[src/rtl/pc_sequencer.sv]
// pc_sequencer
//   Instruction fetch / decode / branch sequencer. It fetches an instruction at
//   pc, decodes it for one cycle, and then does one of four things:
//   - resolves branches and register jumps itself;
//   - hands ALU and memory ops to an external execute FSM, and serves that
//     FSM's data accesses;
//   - stops in HALT on opcode 111;
//   - stops in HALT on undefined encodings, and sets the sticky illegal flag.
//
// Ports
//   clk, reset        rising-edge clock; asynchronous active-low reset
//   mem_rdata/ready   memory read data / access-complete strobe
//   mem_cmd/addr      memory command (00 none, 01 read, 10 write) and address
//   ir, pc            instruction register and program counter
//   N, V, Z           datapath status flags used by conditional branches
//   reg_value         Rd value, used as the target of BX / BLX
//   ex_start          one-cycle launch pulse to the execute FSM
//   ex_mem_req/wr/addr  data access request from the execute FSM
//   mem_ack           one-cycle pulse when that data access completes
//   ex_done           execute FSM has finished the instruction
//   link_we/link_pc   R7 write strobe and value (return address)
//   halted, illegal   sequencer stopped / undefined opcode seen (sticky)
module pc_sequencer #(
  parameter int ADDR_W   = 9,
  parameter int INSTR_W  = 16,
  parameter int RESET_PC = 0
) (
  input  logic               clk,
  input  logic               reset,
  input  logic [INSTR_W-1:0] mem_rdata,
  input  logic               mem_ready,
  output logic [1:0]         mem_cmd,
  output logic [ADDR_W-1:0]  mem_addr,
  output logic [INSTR_W-1:0] ir,
  output logic [ADDR_W-1:0]  pc,
  input  logic               N,
  input  logic               V,
  input  logic               Z,
  input  logic [ADDR_W-1:0]  reg_value,
  output logic               ex_start,
  input  logic               ex_mem_req,
  input  logic               ex_wr,
  input  logic [ADDR_W-1:0]  ex_addr,
  output logic               mem_ack,
  input  logic               ex_done,
  output logic               link_we,
  output logic [ADDR_W-1:0]  link_pc,
  output logic               halted,
  output logic               illegal
);

  localparam logic [2:0] S_IDLE   = 3'd0;
  localparam logic [2:0] S_FETCH  = 3'd1;
  localparam logic [2:0] S_DECODE = 3'd2;
  localparam logic [2:0] S_EXEC   = 3'd3;
  localparam logic [2:0] S_DMEM   = 3'd4;
  localparam logic [2:0] S_HALT   = 3'd5;

  localparam logic [1:0] CMD_NONE  = 2'b00;
  localparam logic [1:0] CMD_READ  = 2'b01;
  localparam logic [1:0] CMD_WRITE = 2'b10;

  logic [2:0]         state_q, state_d;
  logic [ADDR_W-1:0]  pc_q, pc_d;
  logic [INSTR_W-1:0] ir_q, ir_d;
  logic [ADDR_W-1:0]  daddr_q, daddr_d;
  logic               wr_q, wr_d;
  logic               illegal_q, illegal_d;

  // Instruction fields
  logic [2:0] opcode;
  logic [1:0] op;
  logic [2:0] cond;
  logic [7:0] imm8;

  assign opcode = ir_q[15:13];
  assign op     = ir_q[12:11];
  assign cond   = ir_q[10:8];
  assign imm8   = ir_q[7:0];

  // Branch arithmetic wraps silently at 2^ADDR_W
  logic [ADDR_W-1:0] imm_sx, seq_pc, target_pc;

  assign imm_sx    = ADDR_W'($signed(imm8));
  assign seq_pc    = pc_q + ADDR_W'(1);
  assign target_pc = seq_pc + imm_sx;

  logic branch_taken;
  logic cond_valid;
  logic bad_instr;

  always_comb begin
    branch_taken = 1'b0;
    case (cond)
      3'd0:    branch_taken = 1'b1;            // B
      3'd1:    branch_taken = Z;               // BEQ
      3'd2:    branch_taken = !Z;              // BNE
      3'd3:    branch_taken = N ^ V;           // BLT
      3'd4:    branch_taken = (N ^ V) | Z;     // BLE
      default: branch_taken = 1'b0;
    endcase
  end

  assign cond_valid = (cond <= 3'd4);

  always_comb begin
    state_d   = state_q;
    pc_d      = pc_q;
    ir_d      = ir_q;
    daddr_d   = daddr_q;
    wr_d      = wr_q;
    illegal_d = illegal_q;
    mem_cmd   = CMD_NONE;
    mem_addr  = pc_q;
    ex_start  = 1'b0;
    mem_ack   = 1'b0;
    link_we   = 1'b0;
    halted    = 1'b0;
    bad_instr = 1'b0;

    case (state_q)
      S_IDLE: state_d = S_FETCH;

      S_FETCH: begin
        mem_cmd = CMD_READ;
        if (mem_ready) begin
          ir_d    = mem_rdata;
          state_d = S_DECODE;
        end
      end

      S_DECODE: begin
        state_d = S_FETCH;
        case (opcode)
          3'b001: begin
            if (cond_valid) pc_d = branch_taken ? target_pc : seq_pc;
            else            bad_instr = 1'b1;
          end
          3'b010: begin
            case (op)
              2'b11: begin                      // BL
                link_we = 1'b1;
                pc_d    = target_pc;
              end
              2'b00: pc_d = reg_value;          // BX
              2'b10: begin                      // BLX
                link_we = 1'b1;
                pc_d    = reg_value;
              end
              default: bad_instr = 1'b1;
            endcase
          end
          3'b011, 3'b100, 3'b101, 3'b110: begin
            ex_start = 1'b1;
            state_d  = S_EXEC;
          end
          3'b111:  state_d = S_HALT;
          default: bad_instr = 1'b1;
        endcase
        if (bad_instr) begin
          illegal_d = 1'b1;
          state_d   = S_HALT;
        end
      end

      S_EXEC: begin
        // A data request takes priority over a simultaneous done
        if (ex_mem_req) begin
          daddr_d = ex_addr;
          wr_d    = ex_wr;
          state_d = S_DMEM;
        end else if (ex_done) begin
          pc_d    = seq_pc;
          state_d = S_FETCH;
        end
      end

      S_DMEM: begin
        mem_cmd  = wr_q ? CMD_WRITE : CMD_READ;
        mem_addr = daddr_q;
        if (mem_ready) begin
          mem_ack = 1'b1;
          state_d = S_EXEC;
        end
      end

      S_HALT: halted = 1'b1;

      default: state_d = S_IDLE;
    endcase
  end

  always_ff @(posedge clk or negedge reset) begin
    if (!reset) begin
      state_q   <= S_IDLE;
      pc_q      <= ADDR_W'(RESET_PC);
      ir_q      <= '0;
      daddr_q   <= '0;
      wr_q      <= 1'b0;
      illegal_q <= 1'b0;
    end else begin
      state_q   <= state_d;
      pc_q      <= pc_d;
      ir_q      <= ir_d;
      daddr_q   <= daddr_d;
      wr_q      <= wr_d;
      illegal_q <= illegal_d;
    end
  end

  assign ir      = ir_q;
  assign pc      = pc_q;
  assign link_pc = seq_pc;
  assign illegal = illegal_q;

endmodule

[config.mk]
export PLATFORM = asap7
export DESIGN_NAME = pc_sequencer
export DESIGN_NICKNAME = d
export VERILOG_FILES = /design/src/rtl/pc_sequencer.sv
export SDC_FILE = /design/constraint.sdc
export NUM_CORES = 1
export LEC_CHECK = 0
export ABC_AREA = 1
export BUFFER_PORTS_ARGS = -buffer_cell BUFx2_ASAP7_75t_R
export CAP_MARGIN = 20
export CORE_MARGIN = 1
export CORE_UTILIZATION = 31
export CORNER = BC
export DETAILED_ROUTE_END_ITERATION = 7
export HOLD_SLACK_MARGIN = 8.0
export SLEW_MARGIN = 20
export SYNTH_ARGS = -nofsm -noshare
export SYNTH_HDL_FRONTEND = slang
export SYNTH_SLANG_ARGS = --single-unit
[constraint.sdc]
# times in ps, capacitances in fF
create_clock -name clk -period 540 [get_ports clk]
set_input_delay 81 -clock clk [delete_from_list [all_inputs] [get_ports clk]]
set_output_delay 81 -clock clk [all_outputs]
set_load 1 [all_outputs]
[asap7_excerpts/config.mk]
# Some lines of asap7/config.mk
# A value set with ?= is a default, which the design's own settings replace.
export DONT_USE_CELLS          = *x1p*_ASAP7* *xp*_ASAP7*
export DONT_USE_CELLS          += SDF* ICG*
export PLACE_DENSITY ?= 0.60
export MIN_ROUTING_LAYER       ?= M2
export MIN_CLK_ROUTING_LAYER   ?= M4
export MAX_ROUTING_LAYER       ?= M7
[asap7_excerpts/tech.lef]
# Some lines of asap7/lef/asap7_tech_1x_201209.lef
LAYER M1
  TYPE ROUTING ;
  DIRECTION VERTICAL ;
  PITCH 0.036 ;
  WIDTH 0.018 ;
END M1
LAYER M2
  TYPE ROUTING ;
  DIRECTION HORIZONTAL ;
  WIDTH 0.018 ;
  PITCH 0.045 0.036 ;
END M2
LAYER M3
  TYPE ROUTING ;
  DIRECTION VERTICAL ;
  PITCH 0.036 ;
  WIDTH 0.018 ;
END M3
LAYER M4
  TYPE ROUTING ;
  DIRECTION HORIZONTAL ;
  PITCH 0.048 ;
  WIDTH 0.024 ;
END M4
LAYER M5
  TYPE ROUTING ;
  DIRECTION VERTICAL ;
  PITCH 0.048 ;
  WIDTH 0.024 ;
END M5
LAYER M6
  TYPE ROUTING ;
  DIRECTION HORIZONTAL ;
  PITCH 0.064 ;
  WIDTH 0.032 ;
END M6
LAYER M7
  TYPE ROUTING ;
  DIRECTION VERTICAL ;
  PITCH 0.064 ;
  WIDTH 0.032 ;
  TYPE ROUTING ;
  DIRECTION VERTICAL ;
END M7
# Some lines of asap7/lef/asap7sc7p5t_28_R_1x_220121a.lef
SITE asap7sc7p5t
  CLASS CORE ;
  SIZE 0.054 BY 0.270 ;
END asap7sc7p5t
[asap7_excerpts/setRC.tcl]
# Some lines of asap7/setRC.tcl
# Resistance in kohm and capacitance in fF, per um of wire. Final timing uses extracted values instead.
set_layer_rc -layer M2 -resistance 4.62311E-02 -capacitance 1.84542E-01
set_layer_rc -layer M3 -resistance 3.63251E-02 -capacitance 1.53955E-01
set_layer_rc -layer M4 -resistance 2.03083E-02 -capacitance 1.89434E-01
set_layer_rc -layer M5 -resistance 1.93005E-02 -capacitance 1.71593E-01
set_layer_rc -layer M6 -resistance 1.18619E-02 -capacitance 1.76146E-01
set_layer_rc -layer M7 -resistance 1.25311E-02 -capacitance 1.47030E-01
set_wire_rc -signal -resistance 3.23151E-02 -capacitance 1.73323E-01
set_wire_rc -clock -resistance 5.13971E-02 -capacitance 1.44549E-01
[asap7_excerpts/cells.lib]
/* An excerpt, not the whole library; the values are those that the flow read. Cells: for some kinds
   of gate, the type with the most instances after synthesis. It also covers part of the worst setup
   path after synthesis. Delay tables are given for some arcs of that path, cut to the rows and
   columns near its slews and loads. Where several tables fit an arc's edges, the slowest sets its
   delay; tables that set no delay on this path are left out. All files have the units and
   conditions of the first. Everything else is left out. */
/* asap7/lib/NLDM/asap7sc7p5t_AO_RVT_FF_nldm_211120.lib.gz */
library (asap7sc7p5t_AO_RVT_FF_nldm_211120) {
  delay_model : table_lookup;
  capacitive_load_unit (1,ff);
  leakage_power_unit : "1pW";
  time_unit : "1ps";
  voltage_unit : "1V";
  input_threshold_pct_fall : 50;
  input_threshold_pct_rise : 50;
  nom_temperature : 0;
  nom_voltage : 0.77;
  output_threshold_pct_fall : 50;
  output_threshold_pct_rise : 50;
  slew_lower_threshold_pct_fall : 10;
  slew_lower_threshold_pct_rise : 10;
  slew_upper_threshold_pct_fall : 90;
  slew_upper_threshold_pct_rise : 90;
  operating_conditions (PVT_0P77V_0C) {
    process : 1;
    temperature : 0;
    voltage : 0.77;
  }
  cell (AO21x1_ASAP7_75t_R) {
    area : 0.08748;
    leakage_power () {
      value : 82.0151;
    }
    pin (Y) {
      direction : output;
      function : "(A1 * A2) + (B)";
    }
    pin (A1) {
      direction : input;
      capacitance : 0.620008;
    }
    pin (A2) {
      direction : input;
      capacitance : 0.634173;
    }
    pin (B) {
      direction : input;
      capacitance : 0.634463;
    }
  }
}
/* asap7/lib/NLDM/asap7sc7p5t_INVBUF_RVT_FF_nldm_220122.lib.gz */
library (asap7sc7p5t_INVBUF_RVT_FF_nldm_211120) {
  lu_table_template (delay_template_7x7_x1) {
    variable_1 : input_net_transition;
    variable_2 : total_output_net_capacitance;
  }
  cell (INVx1_ASAP7_75t_R) {
    area : 0.04374;
    leakage_power () {
      value : 32.6162;
    }
    pin (Y) {
      direction : output;
      function : "!A";
      timing () {
        related_pin : "A";
        timing_sense : negative_unate;
        timing_type : combinational;
        cell_fall (delay_template_7x7_x1) {
          index_1 ("10, 20, 40, 80, 160");
          index_2 ("0.72, 1.44, 2.88");
          values ( \
            "5.91043, 7.93671, 11.3697", \
            "7.4414, 10.1602, 14.3589", \
            "9.35102, 13.0167, 18.6943", \
            "11.6061, 16.525, 24.021", \
            "14.0438, 20.6049, 30.6629" \
          );
        }
      }
    }
    pin (A) {
      direction : input;
      capacitance : 0.683716;
    }
  }
}
/* asap7/lib/NLDM/asap7sc7p5t_OA_RVT_FF_nldm_211120.lib.gz */
library (asap7sc7p5t_OA_RVT_FF_nldm_211120) {
  lu_table_template (delay_template_7x7_x1) {
    variable_1 : input_net_transition;
    variable_2 : total_output_net_capacitance;
  }
  cell (OAI21x1_ASAP7_75t_R) {
    area : 0.11664;
    pin (Y) {
      direction : output;
      function : "(!A1 * !A2) + (!B)";
      timing () {
        related_pin : "B";
        timing_sense : negative_unate;
        timing_type : combinational;
        when : "(!A1 * A2)";
        cell_fall (delay_template_7x7_x1) {
          index_1 ("5, 10, 20, 40");
          index_2 ("0.72, 1.44");
          values ( \
            "6.41503, 7.94793", \
            "7.78411, 9.36725", \
            "9.66994, 11.7389", \
            "12.1052, 14.8063" \
          );
        }
      }
    }
    pin (A1) {
      direction : input;
      capacitance : 1.23921;
    }
    pin (A2) {
      direction : input;
      capacitance : 1.07892;
    }
    pin (B) {
      direction : input;
      capacitance : 1.37889;
    }
  }
}
/* asap7/lib/NLDM/asap7sc7p5t_SIMPLE_RVT_FF_nldm_211120.lib.gz */
library (asap7sc7p5t_SIMPLE_RVT_FF_nldm_250407) {
  lu_table_template (delay_template_7x7) {
    variable_1 : input_net_transition;
    variable_2 : total_output_net_capacitance;
  }
  cell (FAx1_ASAP7_75t_R) {
    area : 0.20412;
    pin (CON) {
      direction : output;
      function : "(!A * !B) + (!A * !CI) + (!B * !CI)";
      timing () {
        related_pin : "B";
        timing_sense : negative_unate;
        timing_type : combinational;
        when : "(!A * CI)";
        cell_rise (delay_template_7x7) {
          index_1 ("10, 20");
          index_2 ("1.44, 2.88");
          values ( \
            "20.2073, 27.7432", \
            "23.1567, 30.7468" \
          );
        }
      }
    }
    pin (SN) {
      direction : output;
      function : "(A * B * !CI) + (A * !B * CI) + (!A * B * CI) + (!A * !B * !CI)";
    }
    pin (A) {
      direction : input;
      capacitance : 2.04328;
    }
    pin (B) {
      direction : input;
      capacitance : 2.24198;
    }
    pin (CI) {
      direction : input;
      capacitance : 1.65129;
    }
  }
  cell (NAND2x1_ASAP7_75t_R) {
    area : 0.08748;
    pin (Y) {
      direction : output;
      function : "(!A) + (!B)";
      timing () {
        related_pin : "B";
        timing_sense : negative_unate;
        timing_type : combinational;
        cell_rise (delay_template_7x7) {
          index_1 ("5, 10, 20, 40, 80");
          index_2 ("0.72, 1.44");
          values ( \
            "6.22961, 8.31209", \
            "7.80387, 9.91639", \
            "10.0462, 12.84", \
            "13.3297, 16.99", \
            "18.2496, 23.0692" \
          );
        }
      }
    }
    pin (A) {
      direction : input;
      capacitance : 1.07898;
    }
    pin (B) {
      direction : input;
      capacitance : 1.08055;
    }
  }
}
/* asap7/lib/NLDM/asap7sc7p5t_SEQ_RVT_FF_nldm_220123.lib */
library (asap7sc7p5t_SEQ_RVT_FF_nldm_220123) {
  cell (DFFASRHQNx1_ASAP7_75t_R) {
    area : 0.37908;
    leakage_power () {
      value : 190.671;
    }
    pin (QN) {
      direction : output;
      function : "IQN";
    }
    pin (CLK) {
      direction : input;
      capacitance : 0.503152;
    }
    pin (D) {
      direction : input;
      capacitance : 0.623429;
    }
    pin (RESETN) {
      direction : input;
      capacitance : 0.802909;
    }
    pin (SETN) {
      direction : input;
      capacitance : 1.16446;
    }
    ff (IQN,IQNN) {
      clear : "!SETN";
      clocked_on : "CLK";
      next_state : "!D";
      preset : "!RESETN";
    }
  }
}
* Use of the excerpt's cells after synthesis
** Instances and area
- AO21x1 :: number 57, area of all instances 4.986 um^2
- INVx1 :: number 46, area of all instances 2.012 um^2
- DFFASRHQNx1 :: number 39, area of all instances 14.784 um^2
- NAND2x1 :: number 24, area of all instances 2.100 um^2
- OAI21x1 :: number 22, area of all instances 2.566 um^2
- FAx1 :: number 2, area of all instances 0.408 um^2
- other types (28) :: number 165, area of all instances 17.481 um^2
- all cells :: number 355, area of all instances 44.338 um^2

* Worst setup path after synthesis, arc by arc
OpenSTA, ideal clock, no wires.
** Start of the path
- Kind :: flip-flop to flip-flop
- Launch clock arrival :: 0.0 ps
** Arc by arc
- DFFASRHQNx1 :: arc CLK->QN, transitions rise->fall, input transition 0.0 ps, output load 2.33 fF, arc delay 42.8 ps
- BUFx6f :: arc A->Y, transitions fall->fall, input transition 23.9 ps, output load 7.02 fF, arc delay 19.6 ps
- XOR2x2 :: arc A->Y, transitions fall->rise, input transition 9.9 ps, output load 2.31 fF, arc delay 26.5 ps
- INVx1 :: arc A->Y, transitions rise->fall, input transition 11.9 ps, output load 2.24 fF, arc delay 10.4 ps
- FAx1 :: arc B->CON, transitions fall->rise, input transition 13.6 ps, output load 2.33 fF, arc delay 26.0 ps
- INVx1 :: arc A->Y, transitions rise->fall, input transition 43.3 ps, output load 2.18 fF, arc delay 16.3 ps
- NAND2x1 :: arc B->Y, transitions fall->rise, input transition 20.3 ps, output load 1.38 fF, arc delay 12.7 ps
- OAI21x1 :: arc B->Y, transitions rise->fall, input transition 17.7 ps, output load 1.08 fF, arc delay 10.2 ps
- OAI21x1 :: arc A2->Y, transitions fall->rise, input transition 12.2 ps, output load 1.65 fF, arc delay 11.7 ps
- NAND2x1 :: arc B->Y, transitions rise->fall, input transition 19.6 ps, output load 1.65 fF, arc delay 10.4 ps
- AOI21x1 :: arc A2->Y, transitions fall->rise, input transition 13.6 ps, output load 2.01 fF, arc delay 12.9 ps
- XOR2x2 :: arc A->Y, transitions rise->fall, input transition 18.3 ps, output load 1.23 fF, arc delay 22.6 ps
- OA21x2 :: arc A1->Y, transitions fall->fall, input transition 8.1 ps, output load 0.61 fF, arc delay 16.2 ps
- AO21x1 :: arc A1->Y, transitions fall->fall, input transition 6.4 ps, output load 1.08 fF, arc delay 15.8 ps
- NAND2x1 :: arc B->Y, transitions fall->rise, input transition 8.9 ps, output load 0.62 fF, arc delay 7.2 ps
** End of the path
- Arrival time :: 261.2 ps
- Required time :: 525.0 ps
- Setup slack :: 263.9 ps

==> metrics.log <==
[metrics] status: finished, final reports clean
[metrics] number of max-slew violations in the final report: 0
[metrics] latest clock arrival within the worst-skew pair: 44 ps
[metrics] final design instance area without fill: 55.0 sq um
[metrics] worst-case clock buffer depth: 2
[metrics] Synthesis Warnings: 1
[metrics] Post-Route Setup TNS: 0 ps
[metrics] unique cell type count in the Yosys netlist: 34
[metrics] Hold Worst Slack: 47.9 ps
[metrics] FFs w/ async S/R, synth: 100%
[metrics] number of standard cells after synthesis: 355
[metrics] total power: 0.174 mW
[metrics] data arrival time at the worst-slack endpoint: 371 ps
[metrics] Tcrit/Tclk final: 63.1%
[metrics] Num CTS Buffers: 5
[metrics] maximum fanout encountered on the critical timing path: 22
[metrics] placed cell count: 557
[metrics] critical path type: flip-flop to flip-flop
[metrics] via density per instance: 6.46
[metrics] final std cells w/o fill: 565
[metrics] Critical Path Sink Type: flip-flop
[metrics] first-pass GRT wire length: 1.77 mm
[metrics] minimum clock period: 341 ps
[metrics] setup ws final: 199 ps
[metrics] number of DRC violations after detailed-routing iteration 0: 52
[metrics] initial core utilization: 32.1%
[metrics] Netlist Area Pre-Place: 44.3 sq um
[metrics] overall overflow remaining after global route: 0
[metrics] worst-case clock skew: 2.54 ps
[metrics] setup repair after global routing missed its margin: false
[metrics] Root Driver: BUFx4_ASAP7_75t_R
[metrics] register area share after synthesis: 33.3%
[metrics] vias in the first global route: 3441
[metrics] number of rows in the core area: 43
[metrics] PostCTS Resize Cnt: 0
[metrics] layout cell share with drive strength beyond 1: 30.9%
[metrics] largest net degree at the start of global routing: 40
[metrics] I/O Pins: 93
[metrics] die extent in x: 14.0 um
[metrics] dpl cell area: 54.1 sq um
[metrics] total of max-cap violations: 0
[metrics] path type of the worst min-delay path: flip-flop to flip-flop
[metrics] Leakage: 33.3 nW
[metrics] vias after detailed routing: 3651
[metrics] predominant post-synthesis flop cell: DFFASRHQNx1_ASAP7_75t_R
[metrics] routed wire length: 1.14 mm
[metrics] routed length per instance: 2.02 um
[metrics] Peak Freq: 2940 MHz
[metrics] commonest non-fill, non-tap cells in the layout: 92 x BUFx2_ASAP7_75t_R, 57 x AO21x1_ASAP7_75t_R, 46 x INVx1_ASAP7_75t_R
[metrics] height of the chip: 14.0 um
[metrics] mean instance size in the synthesized netlist: 0.125 sq um
[metrics] weighted congestion at the end of routability-driven global placement: 0.566
[metrics] final standard cell utilization of the core: 39.9%
[metrics] Worst R2R Setup Slack: 199 ps
[metrics] nets@finish: 523
[metrics] peak supply drop: 1.09 mV
[metrics] Final Hold Fails: 0
[metrics] Worst Setup Start Kind: flip-flop
[metrics] buffers inserted during post-CTS setup optimization: 0
[metrics] CTS tree: built
[metrics] count of fill cells added during filler insertion: 705
[metrics] clock transition at the registers of the reported paths: 19 ps
[metrics] number of nets still failing antenna checks after routing: 0
[metrics] gr usage total: 7.32%
[metrics] ANT cells: 0
[metrics] Final Setup Violations: 0
[metrics] transition time of the tightest slew-check pin: 137 ps
[metrics] input/output buffers: 92
[metrics] layout overhead on the synthesized area: 24.0%
[metrics] Max-Slew Margin vs Limit: 57.0%
[metrics] count of hold-fix buffers inserted at cts: 0
[metrics] number of synthesized register bits: 39
[metrics] DRC errors left: 0
[metrics] Clock H-tree levels: 2
[metrics] total half-perimeter wirelength after legalization and detailed placement: 900 um
[metrics] count of TritonRoute iterations in the first routing pass: 4
[metrics] worst endpoint required time: 570 ps
[metrics] CTS sink cnt: 39
[metrics] Total Die Area: 195 sq um
[metrics] commonest non-fill, non-tap cell in the layout: BUFx2_ASAP7_75t_R
[metrics] core area: 138 sq um
[metrics] power density normalized to cell area: 3160 mW/mm^2
[metrics] worst-case setup slack after placement: 204 ps
-- power by group --
part           leakage, nW  switching (mW)  internal, mW
Sequential            4.41        0.000943        0.0743
Combinational         28.2          0.0133       0.00986
Clock                0.680          0.0420        0.0332
-- state kept, by name (all words and copies together) (netlist names) --
signal,cells
pc,9
daddr_q,9
illegal,1
wr_q,1
ir,16
state_q,3
-- Yosys cell counts (all sizes together) (2+ instances only) --
master / n / area share, %
AND2: 5 / 0.99
AND3: 29 / 5.7
AO21: 57 / 11
AO22: 2 / 0.59
AO221: 3 / 0.99
AO32: 3 / 0.79
AOI21: 17 / 4.5
AOI22: 2 / 0.66
BUF: 14 / 2.5
DFFASRHQN: 39 / 33
FA: 2 / 0.92
INV: 53 / 5.5
NAND2: 28 / 6.1
NAND3: 3 / 1.4
NOR2: 39 / 8.5
NOR3: 3 / 1.1
OA21: 15 / 3.5
OAI21: 22 / 5.8
OR4: 2 / 0.46
XOR2: 11 / 4.1
-- worst paths after layout --
kind | startpoint | end | cells after the start
min in group asynchronous | reset | ir[7]$_DFFE_PN0P_ | 1
worst max-delay path | state_q[2]$_DFFE_PN0P_ | pc[8]$_DFFE_PN0P_ | 9
worst min register to register | illegal$_DFFE_PN0P_ | illegal$_DFFE_PN0P_ | 2
max in group asynchronous | reset | ir[12]$_DFFE_PN0P_ | 1
worst max register to register | state_q[2]$_DFFE_PN0P_ | pc[8]$_DFFE_PN0P_ | 9
worst min-delay path | illegal$_DFFE_PN0P_ | illegal$_DFFE_PN0P_ | 2
-- critical path: stages (launching register included) --
cell and delay (ps):
DFFASRHQNx1_ASAP7_75t_R 55, INVx1_ASAP7_75t_R 26, NOR2x1_ASAP7_75t_R 16, AND3x1_ASAP7_75t_R 60, OR4x1_ASAP7_75t_R 43, AO21x1_ASAP7_75t_R 41
INVx1_ASAP7_75t_R 41, OA21x2_ASAP7_75t_R 24, OAI21x1_ASAP7_75t_R 9, NAND2x1_ASAP7_75t_R 8
-- area by class of cell --
type	count	area, sq um	area share (%)
clock buffers	6	0.685	1.25
clock inverters	2	0.190	0.345
inverters	53	2.43	4.43
multi-input cells	248	26.0	47.2
flip-flops and latches	39	14.8	26.9
well taps	86	2.51	4.56
tie cells	39	1.71	3.10
repair buffers	92	6.71	12.2
-- cells by family after synthesis --
kind of cell | Yosys count | share of synthesized area (%)
other | 1 | 0.0987
flip-flops | 39 | 33.3
buffers and inverters | 67 | 8.02
AND/OR/NAND/NOR | 111 | 24.6
adder cells (fa/ha/maj) | 2 | 0.921
AO/OA/AOI/OAI | 123 | 28.6
XOR/XNOR | 12 | 4.47
-- layer usage --
layer / routed length [um] / GRT usage, % / vias up
M5: 45 / 2.36 / 0
M3: 543 / 14.2 / 209
M1: - / - / 1373
M7: 0 / 0 / -
M2: 442 / 16.8 / 2015
M6: 0 / 0 / 0
M4: 108 / 2.49 / 54
Power figures use the tool's default switching activity.
